`src/rtl/debug_trace_arbiter_pkg.sv`:
```
// -----------------------------------------------------------------------------
// debug_trace_arbiter_pkg
//   Shared definitions for the debug/trace arbiter: register map offsets,
//   CTRL/STATUS bit positions, drop-counter width and the bus address decoder.
// -----------------------------------------------------------------------------
package debug_trace_arbiter_pkg;

   localparam int DATA_W = 32;   // trace word width
   localparam int DROP_W = 16;   // saturating drop counter width

   // Register byte offsets within the block
   localparam logic [7:0] ADDR_CTRL   = 8'h00;
   localparam logic [7:0] ADDR_STATUS = 8'h04;
   localparam logic [7:0] ADDR_DROP   = 8'h08;
   localparam logic [7:0] ADDR_LAST   = 8'h0C;
   localparam logic [7:0] ADDR_PUSH   = 8'h10;

   // CTRL fields
   localparam int CTRL_EN_BIT    = 0;
   localparam int CTRL_FLUSH_BIT = 1;
   localparam int CTRL_MASK_LSB  = 8;

   // STATUS fields
   localparam int STAT_EMPTY_BIT = 0;
   localparam int STAT_FULL_BIT  = 1;
   localparam int STAT_OVF_BIT   = 2;
   localparam int STAT_CNT_LSB   = 8;

   typedef enum logic [2:0] {
      REG_CTRL,
      REG_STATUS,
      REG_DROP,
      REG_LAST,
      REG_PUSH,
      REG_NONE
   } reg_sel_e;

   // Exact-offset decode; anything else maps to REG_NONE (reads 0, writes ignored).
   function automatic reg_sel_e decode_addr(input logic [7:0] addr);
      reg_sel_e sel;
      case (addr)
         ADDR_CTRL:   sel = REG_CTRL;
         ADDR_STATUS: sel = REG_STATUS;
         ADDR_DROP:   sel = REG_DROP;
         ADDR_LAST:   sel = REG_LAST;
         ADDR_PUSH:   sel = REG_PUSH;
         default:     sel = REG_NONE;
      endcase
      return sel;
   endfunction

endpackage

```
`src/rtl/debug_trace_fifo.sv`:
```
// -----------------------------------------------------------------------------
// debug_trace_fifo
//   First-word fall-through FIFO. The head entry is presented on head_data
//   whenever the FIFO is not empty; pop advances to the next entry.
//   DEPTH must be a power of two (pointers wrap by natural overflow).
// Ports
//   clk, rst_n  clock, asynchronous active-low reset
//   flush       clear pointers/count this cycle; push and pop are ignored
//   push        write push_data (ignored while full, judged on registered count)
//   push_data   entry to write
//   pop         advance the read pointer (ignored while empty)
//   head_data   entry at the read pointer
//   count       number of stored entries (0..DEPTH)
//   full/empty  derived from the registered count
// -----------------------------------------------------------------------------
module debug_trace_fifo #(
   parameter int WIDTH = 35,
   parameter int DEPTH = 8
) (
   input  logic                    clk,
   input  logic                    rst_n,
   input  logic                    flush,
   input  logic                    push,
   input  logic [WIDTH-1:0]        push_data,
   input  logic                    pop,
   output logic [WIDTH-1:0]        head_data,
   output logic [$clog2(DEPTH):0]  count,
   output logic                    full,
   output logic                    empty
);

   localparam int AW = $clog2(DEPTH);
   localparam int CW = AW + 1;

   logic [WIDTH-1:0] mem_q [DEPTH];
   logic [WIDTH-1:0] mem_d [DEPTH];
   logic [AW-1:0]    wr_ptr_q, wr_ptr_d;
   logic [AW-1:0]    rd_ptr_q, rd_ptr_d;
   logic [CW-1:0]    count_q, count_d;
   logic             do_push, do_pop;

   assign full      = (count_q == CW'(DEPTH));
   assign empty     = (count_q == '0);
   assign count     = count_q;
   assign head_data = mem_q[rd_ptr_q];

   // Full is taken from the registered count, so a same-cycle pop never makes room.
   assign do_push = push & ~full & ~flush;
   assign do_pop  = pop & ~empty & ~flush;

   always_comb begin
      // NOTE: every always_comb target is given a default first so no path leaves it
      // unassigned; a missing default would infer a latch.
      mem_d    = mem_q;
      wr_ptr_d = wr_ptr_q;
      rd_ptr_d = rd_ptr_q;
      count_d  = count_q;
      if (flush) begin
         wr_ptr_d = '0;
         rd_ptr_d = '0;
         count_d  = '0;
      end else begin
         if (do_push) begin
            mem_d[wr_ptr_q] = push_data;
            wr_ptr_d        = wr_ptr_q + 1'b1;
         end
         if (do_pop) begin
            rd_ptr_d = rd_ptr_q + 1'b1;
         end
         case ({do_push, do_pop})
            2'b10:   count_d = count_q + 1'b1;
            2'b01:   count_d = count_q - 1'b1;
            default: count_d = count_q;
         endcase
      end
   end

   // NOTE: state flops use non-blocking assignments so every flop samples the
   // pre-edge values regardless of statement order.
   always_ff @(posedge clk or negedge rst_n) begin
      if (!rst_n) begin
         wr_ptr_q <= '0;
         rd_ptr_q <= '0;
         count_q  <= '0;
      end else begin
         wr_ptr_q <= wr_ptr_d;
         rd_ptr_q <= rd_ptr_d;
         count_q  <= count_d;
      end
   end

   // NOTE: the storage array has no reset; entries are only observable once
   // written, and the head output is masked by the consumer while empty.
   always_ff @(posedge clk) begin
      mem_q <= mem_d;
   end

endmodule

```
`src/rtl/debug_trace_arbiter.sv`:
```
// -----------------------------------------------------------------------------
// debug_trace_arbiter
//   Shares a 32-bit trace channel between NUM_REQ hardware requesters and CPU
//   bus writes. A round-robin arbiter admits at most one word per cycle into a
//   source-tagged FWFT FIFO that drains to a valid/ready trace sink. A small
//   memory-mapped register file provides control, status, a saturating drop
//   counter, the last accepted word and a CPU push port.
// Ports
//   clk, rst_n        clock, asynchronous active-low reset
//   address           bus byte offset
//   write_data        bus write data
//   read_data         bus read data, combinational from address
//   we, re            bus write strobe (one cycle) / read strobe (no side effects)
//   req_valid         per-requester word available
//   req_data          requester i word at [32*i +: 32]
//   req_ready         one-hot grant
//   trace_valid       FIFO head valid
//   trace_data        FIFO head word
//   trace_src         FIFO head source ID (CPU = NUM_REQ)
//   trace_ready       sink accepts the head
//   irq_overflow      sticky overflow flag
// -----------------------------------------------------------------------------
module debug_trace_arbiter
   import debug_trace_arbiter_pkg::*;
#(
   parameter int NUM_REQ    = 4,
   parameter int FIFO_DEPTH = 8,
   parameter int SRC_W      = 3
) (
   input  logic                      clk,
   input  logic                      rst_n,
   input  logic [7:0]                address,
   input  logic [DATA_W-1:0]         write_data,
   output logic [DATA_W-1:0]         read_data,
   input  logic                      we,
   input  logic                      re,
   input  logic [NUM_REQ-1:0]        req_valid,
   input  logic [DATA_W*NUM_REQ-1:0] req_data,
   output logic [NUM_REQ-1:0]        req_ready,
   output logic                      trace_valid,
   output logic [DATA_W-1:0]         trace_data,
   output logic [SRC_W-1:0]          trace_src,
   input  logic                      trace_ready,
   output logic                      irq_overflow
);

   localparam int PTR_W   = (NUM_REQ > 1) ? $clog2(NUM_REQ) : 1;
   localparam int PW1     = PTR_W + 1;
   localparam int CNT_W   = $clog2(FIFO_DEPTH) + 1;
   localparam int ENTRY_W = SRC_W + DATA_W;
   localparam logic [PTR_W:0]   NREQ_W   = PW1'(NUM_REQ);
   localparam logic [PTR_W-1:0] LAST_IDX = PTR_W'(NUM_REQ - 1);
   localparam logic [SRC_W-1:0] CPU_SRC  = SRC_W'(NUM_REQ);

   // Registered state
   logic               enable_q, enable_d;
   logic [NUM_REQ-1:0] mask_q, mask_d;
   logic               overflow_q, overflow_d;
   logic [DROP_W-1:0]  drop_cnt_q, drop_cnt_d;
   logic [DATA_W-1:0]  last_q, last_d;
   logic [PTR_W-1:0]   rr_ptr_q, rr_ptr_d;

   // Bus decode
   reg_sel_e sel;
   logic     ctrl_wr, status_wr, cpu_push, flush_now;

   // Arbiter / push mux
   logic [NUM_REQ-1:0] eligible;
   logic [NUM_REQ-1:0] grant;
   logic               grant_any;
   logic [PTR_W-1:0]   grant_idx;
   logic [DATA_W-1:0]  grant_data;
   logic               fifo_push;
   logic [ENTRY_W-1:0] fifo_wdata;

   // FIFO
   logic [ENTRY_W-1:0] fifo_head;
   logic [CNT_W-1:0]   fifo_count;
   logic               fifo_full, fifo_empty;
   logic               fifo_pop;

   // Reads have no side effects, so the strobe carries no information here.
   logic unused_re;
   assign unused_re = re;

   assign sel       = decode_addr(address);
   assign ctrl_wr   = we && (sel == REG_CTRL);
   assign status_wr = we && (sel == REG_STATUS);
   assign cpu_push  = we && (sel == REG_PUSH);
   assign flush_now = ctrl_wr && write_data[CTRL_FLUSH_BIT];

   // ---------------------------------------------------------------- arbiter
   always_comb begin : arb_comb
      logic [PTR_W:0]   cand;
      logic [PTR_W-1:0] idx;
      cand      = '0;
      idx       = '0;
      grant_any = 1'b0;
      grant_idx = '0;
      grant     = '0;
      // CPU pushes, flushes and a full FIFO all suppress requester grants.
      eligible  = req_valid & mask_q & {NUM_REQ{enable_q}}
                & {NUM_REQ{~fifo_full & ~flush_now & ~cpu_push}};
      // Search from rr_ptr upward, wrapping once through all requesters.
      for (int k = 0; k < NUM_REQ; k++) begin
         cand = {1'b0, rr_ptr_q} + PW1'(k);
         if (cand >= NREQ_W) begin
            cand = cand - NREQ_W;
         end
         idx = cand[PTR_W-1:0];
         if (!grant_any && eligible[idx]) begin
            grant_any = 1'b1;
            grant_idx = idx;
         end
      end
      if (grant_any) begin
         grant[grant_idx] = 1'b1;
      end
   end

   assign req_ready = grant;

   always_comb begin
      rr_ptr_d = rr_ptr_q;
      if (grant_any) begin
         rr_ptr_d = (grant_idx == LAST_IDX) ? '0 : grant_idx + 1'b1;
      end
   end

   // --------------------------------------------------------------- push mux
   always_comb begin
      grant_data = '0;
      for (int i = 0; i < NUM_REQ; i++) begin
         if (grant[i]) begin
            grant_data = req_data[DATA_W*i +: DATA_W];
         end
      end
   end

   always_comb begin
      fifo_push  = 1'b0;
      fifo_wdata = '0;
      if (cpu_push) begin
         fifo_push  = ~fifo_full;
         fifo_wdata = {CPU_SRC, write_data};
      end else if (grant_any) begin
         fifo_push  = 1'b1;
         fifo_wdata = {SRC_W'(grant_idx), grant_data};
      end
   end

   // ------------------------------------------------------------------- FIFO
   assign fifo_pop = trace_valid & trace_ready;

   debug_trace_fifo #(
      .WIDTH (ENTRY_W),
      .DEPTH (FIFO_DEPTH)
   ) u_fifo (
      .clk       (clk),
      .rst_n     (rst_n),
      .flush     (flush_now),
      .push      (fifo_push),
      .push_data (fifo_wdata),
      .pop       (fifo_pop),
      .head_data (fifo_head),
      .count     (fifo_count),
      .full      (fifo_full),
      .empty     (fifo_empty)
   );

   // Head is masked while empty so the outputs read 0 after reset or flush.
   assign trace_valid             = ~fifo_empty;
   assign {trace_src, trace_data} = fifo_empty ? '0 : fifo_head;
   assign irq_overflow            = overflow_q;

   // ---------------------------------------------------------- register file
   always_comb begin
      enable_d   = enable_q;
      mask_d     = mask_q;
      overflow_d = overflow_q;
      drop_cnt_d = drop_cnt_q;
      last_d     = last_q;
      if (ctrl_wr) begin
         enable_d = write_data[CTRL_EN_BIT];
         mask_d   = write_data[CTRL_MASK_LSB +: NUM_REQ];
      end
      if (status_wr) begin
         overflow_d = 1'b0;
         drop_cnt_d = '0;
      end
      if (cpu_push && fifo_full) begin
         overflow_d = 1'b1;
         if (drop_cnt_q != '1) begin
            drop_cnt_d = drop_cnt_q + 1'b1;
         end
      end
      if (fifo_push) begin
         last_d = fifo_wdata[DATA_W-1:0];
      end
   end

   always_ff @(posedge clk or negedge rst_n) begin
      if (!rst_n) begin
         enable_q   <= 1'b0;
         mask_q     <= '0;
         overflow_q <= 1'b0;
         drop_cnt_q <= '0;
         last_q     <= '0;
         rr_ptr_q   <= '0;
      end else begin
         enable_q   <= enable_d;
         mask_q     <= mask_d;
         overflow_q <= overflow_d;
         drop_cnt_q <= drop_cnt_d;
         last_q     <= last_d;
         rr_ptr_q   <= rr_ptr_d;
      end
   end

   always_comb begin
      read_data = '0;
      case (sel)
         REG_CTRL: begin
            read_data[CTRL_EN_BIT]               = enable_q;
            read_data[CTRL_MASK_LSB +: NUM_REQ] = mask_q;
         end
         REG_STATUS: begin
            read_data[STAT_EMPTY_BIT]     = fifo_empty;
            read_data[STAT_FULL_BIT]      = fifo_full;
            read_data[STAT_OVF_BIT]       = overflow_q;
            read_data[STAT_CNT_LSB +: 8] = 8'(fifo_count);
         end
         REG_DROP: read_data[DROP_W-1:0] = drop_cnt_q;
         REG_LAST: read_data             = last_q;
         default:  read_data             = '0;
      endcase
   end

endmodule
```
`config.mk`:
```
export PLATFORM = ihp-sg13g2
export DESIGN_NAME = debug_trace_arbiter
export DESIGN_NICKNAME = d
export VERILOG_FILES = /design/src/rtl/debug_trace_arbiter_pkg.sv /design/src/rtl/debug_trace_fifo.sv /design/src/rtl/debug_trace_arbiter.sv
export SDC_FILE = /design/constraint.sdc
export NUM_CORES = 1
export LEC_CHECK = 0
export BUFFER_PORTS_ARGS = -buffer_cell sg13g2_buf_4
export CAP_MARGIN = 20
export CORE_ASPECT_RATIO = 0.5
export CORE_MARGIN = 20
export CORE_UTILIZATION = 60
export DETAILED_ROUTE_END_ITERATION = 10
export GPL_TIMING_DRIVEN = 0
export PLACE_DENSITY = 0.82
export SLEW_MARGIN = 5
export SYNTH_ARGS = -nofsm -noshare
export SYNTH_HDL_FRONTEND = slang
export SYNTH_SLANG_ARGS = --single-unit
```
`constraint.sdc`:
```
create_clock -name clk -period 1.7 [get_ports clk]
set_input_delay 0.34 -clock clk [delete_from_list [all_inputs] [get_ports clk]]
set_output_delay 0.34 -clock clk [all_outputs]
set_load 0.02 [all_outputs]
```
==> flow_summary.ini, run 1 <==
[detailed_routing]
drt-vias-per-instance = 8.22
wl_per_cell_um = 53.7
route.detailed.drc = 0
routed_wl_mm = 185
firstDrtPassIters = 6
drt_iter0_drc = 4400
vias = 28286
ant_nets = 0

[critical_path]
path_buf_inv = 6
cp.arrival_ps = 2390
cp_top_family = buffers and inverters
r2r_cells = 12
crit_start = rr_ptr_q[1]
critPathKind = reg -> reg
r2r_start = rr_ptr_q[1]
rrSetupSlack_ps = -540
crit_required_ps = 1840
slowest_delay_ps = 430
r2r-end = u_fifo.mem_q[21]
critical_path.endpoint = u_fifo.mem_q[21]
endpoint_kind = flop
path_depth = 12
critPathMaxFanout = 8
critical_path.cell_chain = nand3b_1 > a21oi_2 > nor3_2 > buf_8 > buf_16 > buf_16 > buf_1 > mux2_1 > o21ai_1 > buf_2 > buf_8 > a22oi_1
startpoint_type = flop
cp_slowest_cell = o21ai_1

[floorplanning]
start_util = 0.611
ios = 250
tap-cell-count = 0
dieArea_sq_mm = 0.0918
coreArea_sq_mm = 0.0669
die_y_um = 225
die_x_um = 409
rows = 48

[clocking]
clock_latency_ps = 300
cts-buffers-inserted = 53
htree_levels = 3
root_buffer = buf_16
path_clk_slew_ps = 30
clockBufferDepth = 3
cts.hold.buffers_added = 0
clock-sinks = 346
cts_tree = built

[cells_and_area]
nFillCells = 1021
seqCellArea_sq_mm = 0.0170
layout-drive-gt1-share = 0.368
multi_input_area_sq_mm = 0.0176
finish.instance_area_sq_mm = 0.0607
diodes = 0
nets = 3616
syn_to_final_growth_pct = 48.7

[grt]
grt_antenna_before_repair = 3
grt_first_pass_wirelength_mm = 213
grt_max_degree = 9
grt_pass1_vias = 23952
grt-ovfl-total = 0
track_usage = 0.207

[synthesis]
ys_types = 39
synth_area_per_cell_sq_um = 17.4
ys_seq_area_frac = 0.415
yosysWarnings = 1
synth_cells = 2354
syn_area_sq_mm = 0.0409
ys_ff_latch = 346

[timing]
drv_fanout = 0
max_slew_margin = 0.737
hold_ws_ps = 256
fmax_ghz = 0.446
post-route-period-util = 1.32
fin_skew_ps = 12.9
tightest_slew_ps = 660
fin_crit_ps = 2240
finalHoldViolations = 0
rsz0062_at_grt = true
setup_viol = 402
finalWorstSetupSlack_ps = -543
drv_slew = 0

[placement]
io_buffers = 244
gp_congestion = 0.552
hpwl_mm = 92.5
place_area_sq_mm = 0.0483

[power_and_ir_drop]
cellLeakagePower_nw = 1320
p_per_area_mw_per_mm2 = 445
ir_drop_v = 0.00746

[flow_run]
drv_cap = 0

[worst_hold_path]
holdCritPathClass = in -> reg

[status]
violations = negative setup slack
status = complete, but fails checks
-- timing repair --
action	4_1_cts	5_1_grt
gates cloned	0	0
setup buffers	165	137
pin swaps	134	201
resized for setup	780	353
setup endpoints to repair	386	396
-- through the flow --
stage / util / TNS, ps / setup slack [ps] / power, mW / instances
final: 0.908 / -113770 / -543 / 27.0 / 3442
after CTS: 0.855 / -41710 / -267 / 25.3 / 3347
after detailed placement: 0.722 / -291620 / -1110 / 16.6 / 3139
after floorplan: - / 0 / 34.2 / 14.7 / 2633
after global placement: 0.694 / -95120 / -557 / 16.4 / 2877
after global routing: 0.908 / -121270 / -509 / 27.2 / 3442
-- routing by layer --
metal   track usage  wire length [um]  share of wire  up-vias
Metal5      0.00951              5070          0.027        -
Metal3        0.303             70200           0.38     4294
Metal4       0.0513             39700           0.21      416
Metal1            -                 -              -    10338
Metal2        0.488             69800           0.38    13238
-- report_power, final --
group,switching (mW),total [mW],internal (mW)
clock,3.00,7.97,4.97
sequential,0.365,11.2,10.8
combinational,3.50,7.87,4.37
total,6.86,27.0,20.1
-- area by class of cell --
type	instances	share of cell area
Multi-Input combinational cell	1332	0.290
Timing Repair Buffer	791	0.232
Sequential cell	346	0.279
Inverter	371	0.0333
Buffer	264	0.0890
Tie cell	280	0.0335
Clock buffer	58	0.0433
-- logic make-up after synthesis --
kind of cell	Yosys count	synth area share
flip-flops	346	0.415
XOR/XNOR	7	0.00249
buffers and inverters	675	0.180
other	1	0.000178
AND/OR/NAND/NOR	702	0.188
multiplexers	114	0.0873
AO/OA/AOI/OAI	509	0.127
-- flip-flops by register name (all words and copies together) (netlist names) --
| register | flops |
|---|---|
| u_fifo.count | 4 |
| irq_overflow | 1 |
| enable_q | 1 |
| rr_ptr_q | 2 |
| drop_cnt_q | 16 |
| mask_q | 4 |
| u_fifo.mem_q | 280 |
| u_fifo.wr_ptr_q | 3 |
| u_fifo.rd_ptr_q | 3 |
| last_q | 32 |
-- cells in the mapped netlist --
library cell	n	share of area
nand2b_2	1	0.00036
nor2b_1	13	0.0029
nand4_1	3	0.00080
a221oi_1	2	0.00071
and4_1	2	0.00071
nor2b_2	1	0.00031
a21oi_2	1	0.00036
nor3_2	173	0.069
buf_16	23	0.026
nor4_1	30	0.0080
dfrbpq_1	346	0.42
inv_1	371	0.049
and2_1	67	0.015
or3_1	5	0.0016
a22oi_1	301	0.080
a21oi_1	119	0.026
nor3_1	173	0.038
mux4_1	75	0.070
buf_1	49	0.0087
xnor2_1	4	0.0014
nand3_1	11	0.0024
nand3b_1	4	0.0012
or4_1	1	0.00036
tiehi	1	0.00018
nand2_1	70	0.012
or2_1	2	0.00044
mux2_1	39	0.017
nor2_1	21	0.0037
o21ai_1	81	0.018
nand2b_1	104	0.023
a21o_1	5	0.0016
xor2_1	3	0.0011
nand2_2	6	0.0016
and3_1	10	0.0031
nor4_2	4	0.0021
nor2_2	1	0.00027
buf_8	113	0.065
buf_2	84	0.019
buf_4	35	0.012
-- worst min path at each step --
stage / slack (ps) / start / end / cells past startpoint
finish: 260 / write_data[8] / mask_q[0] / 2
global route: 220 / write_data[10] / mask_q[2] / 2
CTS: 220 / write_data[10] / mask_q[2] / 2
detailed placement: 280 / u_fifo.mem_q[278] / u_fifo.mem_q[278] / 2
global placement: 270 / u_fifo.mem_q[33] / u_fifo.mem_q[33] / 2
floorplan: 260 / u_fifo.mem_q[207] / u_fifo.mem_q[207] / 2
-- cells in the final DEF, fill, tap and decap left out, drive strengths merged --
master / count
a221oi: 2
nand2: 76
nor3: 346
nor4: 34
or3: 5
and4: 2
buf: 1113
xor2: 3
tiehi: 280
xnor2: 4
inv: 371
nand2b: 105
and3: 10
mux4: 75
nor2: 22
nor2b: 14
nand3: 11
a22oi: 301
dfrbpq: 346
a21oi: 120
nand3b: 4
and2: 67
or2: 2
nand4: 3
or4: 1
o21ai: 81
mux2: 39
a21o: 5
-- worst register-to-register path: cells and delay by family, from the launching register on --
| family | cells | stage delay (ps) |
|---|---|---|
| compound gates | 3 | 620 |
| mux | 1 | 220 |
| flops | 1 | 230 |
| buf+inv | 6 | 730 |
| simple gates | 2 | 280 |
No activity file was read; power rests on OpenSTA's default activity.
==> run 2, diff against run 1 <==
REMOVE_ABC_BUFFERS = 1   (was default)
==> flow_summary.ini, run 2 (synthesized netlist as in run 1, its figures left out) <==
[timing]
drv_fanout = 0
setup_viol = 393
fin_crit_ps = 2290
drv_slew = 0
hold_ws_ps = 254
rsz0062_at_grt = true
post-route-period-util = 1.35
fin_skew_ps = 12.8
finalHoldViolations = 0
tightest_slew_ps = 481
finalWorstSetupSlack_ps = -593
fmax_ghz = 0.436
max_slew_margin = 0.808

[power_and_ir_drop]
ir_drop_v = 0.0176
p_switching_mw = 6.02
p_per_area_mw_per_mm2 = 479
switching_share = 0.240
p_seq_frac = 0.442
cellLeakagePower_nw = 1580
p_comb_frac = 0.245
internal_power_mw = 19.1
power_frac_clock = 0.313

[detailed_routing]
wl_per_cell_um = 47.9
route.top_layer_used = Metal5
route.detailed.drc = 0
drt_iter0_drc = 3529
firstDrtPassIters = 5
ant_nets = 0
metal2_length_mm = 59.5
drt-vias-per-instance = 8.17
wl_metal3_mm = 53.5
route.metal4.wl_mm = 36.5
routed_wl_mm = 151
vias = 25756

[worst_hold_path]
holdCritPathClass = in -> reg
holdCritStartpoint = write_data[0]

[grt]
track_usage = 0.164
grt-ovfl-total = 0
grt_pass1_vias = 21326
grt_first_pass_wirelength_mm = 174
grt_max_degree = 9
grt_antenna_before_repair = 0

[placement]
io_buffers = 248
gp_congestion = 0.464
hpwl_mm = 77.5
place_area_sq_mm = 0.0437

[critical_path]
critPathMaxFanout = 8
critPathKind = reg -> reg
startpoint_type = flop
r2r_start = mask_q[3]
cp.arrival_ps = 2420
endpoint_kind = flop
crit_required_ps = 1820
crit_start = mask_q[3]

[clocking]
root_buffer = buf_16
clockBufferDepth = 3
cts.hold.buffers_added = 0
cts-buffers-inserted = 53
clock-sinks = 346
path_clk_slew_ps = 30
htree_levels = 3
clock_latency_ps = 290
cts_tree = built

[floorplanning]
rows = 48
dieArea_sq_mm = 0.0918
start_util = 0.611
die_x_um = 409
tap-cell-count = 0
ios = 250
coreArea_sq_mm = 0.0669
die_y_um = 225

[cells_and_area]
top_register = u_fifo.mem_q
diodes = 0
syn_to_final_growth_pct = 28.2
nets = 3325
layout-drive-gt1-share = 0.290
nFillCells = 1781
multi_input_area_sq_mm = 0.0171
finish.instance_area_sq_mm = 0.0524
postLayoutCoreUtil = 0.783
largest_reg_flops = 280
most-common-layout-cells = inv_1, dfrbpq_1, buf_4
seqCellArea_sq_mm = 0.0170
reg.largest.list = u_fifo.mem_q (280), last_q (32), drop_cnt_q (16)
mostFrequentLayoutCell = inv_1

[status]
status = complete, but fails checks
violations = negative setup slack

[flow_run]
drv_cap = 0
run 2: cell types whose count changed in the layout (fill, tap and decap cells not counted), moves of 18 or more:
cell | before | now
a21oi_1 | 71 | 118
a21oi_2 | 49 | 2
buf_1 | 211 | 184
buf_4 | 271 | 307
buf_8 | 316 | 151
nor3_2 | 223 | 205
buf_16 | 175 | 89
nor3_1 | 123 | 141
buf_2 | 140 | 91
run 2: layer usage:
layer	GRT usage	up-vias
Metal2	0.411	12022
Metal5	0.000962	-
Metal4	0.0502	276
Metal3	0.220	3714
Metal1	-	9744
run 2: through the flow:
stage          cells  power (mW)   TNS, ps  setup WS, ps
2_1_floorplan   2329        15.0   -987470         -3200
3_3_place_gp    2577        16.2  -1971300         -6210
3_5_place_dp    2935        16.3   -393520         -1660
4_1_cts         3082        24.1    -82920          -488
5_1_grt         3151        25.4   -134180          -647
6_report        3151        25.1   -122600          -593
run 2: final cells by class:
class | instances | area share
clock buffers | 58 | 0.0502
multi-input cells | 1332 | 0.327
repair buffers | 764 | 0.221
flip-flops and latches | 346 | 0.324
inverters | 371 | 0.0387
tie cells | 280 | 0.0388
run 2: power by group through the flow:
stage               combinational [mW]  clock, mW  sequential, mW
floorplan                         3.50          0            11.5
global placement                  4.49          0            11.7
detailed placement                5.22          0            11.1
CTS                               5.62       7.49            11.0
global route                      6.30       7.97            11.1
finish                            6.15       7.85            11.1
run 2: path summary, 6_finish.rpt:
check	endpoint	slack, ps	cells past startpoint
worst max-delay path	last_q[21]	-590	18
worst min-delay path	enable_q	250	2
worst max register to register	last_q[21]	-590	18
worst min register to register	u_fifo.mem_q[68]	290	2
max in group asynchronous	last_q[0]	50	6
min in group asynchronous	last_q[5]	460	2
run 2: critical path: stages (launching register included):
cell and delay [ps]:
dfrbpq_2 200, and2_2 110, o21ai_1 150, buf_4 180, buf_16 90, buf_16 60
a21oi_2 100, buf_8 110, buf_16 70, buf_16 70, buf_16 70, buf_1 80
buf_8 90, buf_16 70, buf_8 70, nor4_2 180, buf_8 160, nor3_1 50
a22oi_1 180
run 2: what timing repair did:
| action | in CTS | in global routing |
|---|---|---|
| setup endpoints to repair | 397 | 396 |
| endpoints found under the hold margin | 0 | 0 |
| setup buffers | 94 | 82 |
| resized for setup | 489 | 344 |
| pin swaps | 55 | 182 |
==> run 3, diff against run 2 <==
CORE_MARGIN = 35   (was 20)
SLEW_MARGIN = default   (was 5)
==> flow_summary.ini, run 3 (synthesized netlist as in run 1, its figures left out) <==
[timing]
rsz0062_at_grt = true
finalSetupTns_ps = -95780
tightest_slew_ps = 446
setup_viol = 399
fin_skew_ps = 7.84
fmax_ghz = 0.456
post-route-period-util = 1.29
finalWorstSetupSlack_ps = -493
drv_slew = 0
finalHoldViolations = 0
max_slew_margin = 0.822
drv_fanout = 0
fin_crit_ps = 2190

[grt]
grt_max_degree = 9
grt-ovfl-total = 0
grt_antenna_before_repair = 0
grt_pass1_vias = 22635
track_usage = 0.154
grt_first_pass_wirelength_mm = 197

[cells_and_area]
diodes = 0
largest_reg_flops = 280
nets = 3344
top_register = u_fifo.mem_q
nFillCells = 1611
syn_to_final_growth_pct = 30.5
finish.instance_area_sq_mm = 0.0533
most-common-layout-cells = inv_1, dfrbpq_1, buf_4
layout-drive-gt1-share = 0.303
reg.largest.list = u_fifo.mem_q (280), last_q (32), drop_cnt_q (16)
mostFrequentLayoutCell = inv_1

[clocking]
root_buffer = buf_16
cts_tree = built
clockBufferDepth = 3
clock-sinks = 346
clock_latency_ps = 290
cts-buffers-inserted = 53
htree_levels = 3
path_clk_slew_ps = 30

[detailed_routing]
drt_iter0_drc = 4360
wl_per_cell_um = 52.7
ant_nets = 0
metal2_length_mm = 64.1
firstDrtPassIters = 5
drt-vias-per-instance = 8.44
route.detailed.drc = 0
wl_metal3_mm = 57.3
route.metal4.wl_mm = 42.8
routed_wl_mm = 167
vias = 26753

[critical_path]
critPathKind = reg -> reg
startpoint_type = flop
endpoint_kind = flop
crit_required_ps = 1850
critPathMaxFanout = 8
cp.arrival_ps = 2340

[power_and_ir_drop]
cellLeakagePower_nw = 1570
p_per_area_mw_per_mm2 = 479
ir_drop_v = 0.00991

[worst_hold_path]
holdCritPathClass = in -> reg

[placement]
place_area_sq_mm = 0.0437
gp_congestion = 0.466
hpwl_mm = 80.7
io_buffers = 248

[status]
status = complete, but fails checks
violations = negative setup slack

[floorplanning]
dieArea_sq_mm = 0.112
die_x_um = 439
tap-cell-count = 0
rows = 48
ios = 250
die_y_um = 255
start_util = 0.611
coreArea_sq_mm = 0.0669

[flow_run]
drv_cap = 0
-- run 3: final cells by class --
class                      instances  area (sq um)  share of cell area
sequential                       346         17000               0.318
inverter                         371          2020              0.0379
timing repair buffer             783         12300               0.231
clock buffer                      58          2630              0.0493
multi-input combinational       1332         17300               0.325
tie                              280          2030              0.0381
-- run 3: timing repair --
action,4_1_cts,5_1_grt
setup buffers,131,72
pin swaps,144,77
resized for setup,704,215
endpoints found under the setup margin,389,394
hold buffers,0,0
-- run 3: per-layer routing --
layer   share of wire  GRT usage
Metal5          0.017    0.00128
Metal4           0.26     0.0624
Metal3           0.34      0.198
Metal2           0.38      0.379
-- run 3: critical path, cell delays in order (launching register included) --
cell,delay [ps]
dfrbpq_2,230
buf_1,130
nand3_1,160
a21oi_2,140
buf_1,130
or3_2,180
buf_1,290
nor3_1,140
o21ai_1,260
buf_1,140
buf_1,70
buf_1,100
a22oi_1,100
-- run 3: final timing paths --
| path | start | to | slack (ps) | depth (start not counted) |
|---|---|---|---|---|
| setup / recovery | rr_ptr_q[1] | u_fifo.mem_q[105] | -490 | 12 |
| max in group asynchronous | rst_n | last_q[31] | 210 | 4 |
| hold reg to reg | u_fifo.mem_q[34] | u_fifo.mem_q[34] | 290 | 2 |
| setup reg to reg | rr_ptr_q[1] | u_fifo.mem_q[105] | -490 | 12 |
| min in group asynchronous | rst_n | last_q[6] | 540 | 2 |
| hold / removal | write_data[0] | enable_q | 260 | 2 |
-- run 3: per-stage QoR --
| stage | power [mW] | hold WS [ps] | cells | setup WS, ps | utilization |
|---|---|---|---|---|---|
| finish | 25.6 | 263 | 3170 | -493 | 0.797 |
| global route | 25.8 | 235 | 3170 | -533 | 0.797 |
| CTS | 24.3 | 233 | 3115 | -250 | 0.767 |
| detailed placement | 16.3 | 278 | 2936 | -1370 | 0.654 |
| global placement | 16.2 | 271 | 2577 | -6170 | 0.615 |
| floorplan | 15.0 | 262 | 2329 | -3200 | - |
-- run 3: power by group --
group	internal, mW	switching [mW]	total [mW]
Sequential	10.8	0.351	11.1
Clock	4.97	2.94	7.91
Combinational	3.40	3.10	6.50
Total	19.2	6.40	25.6
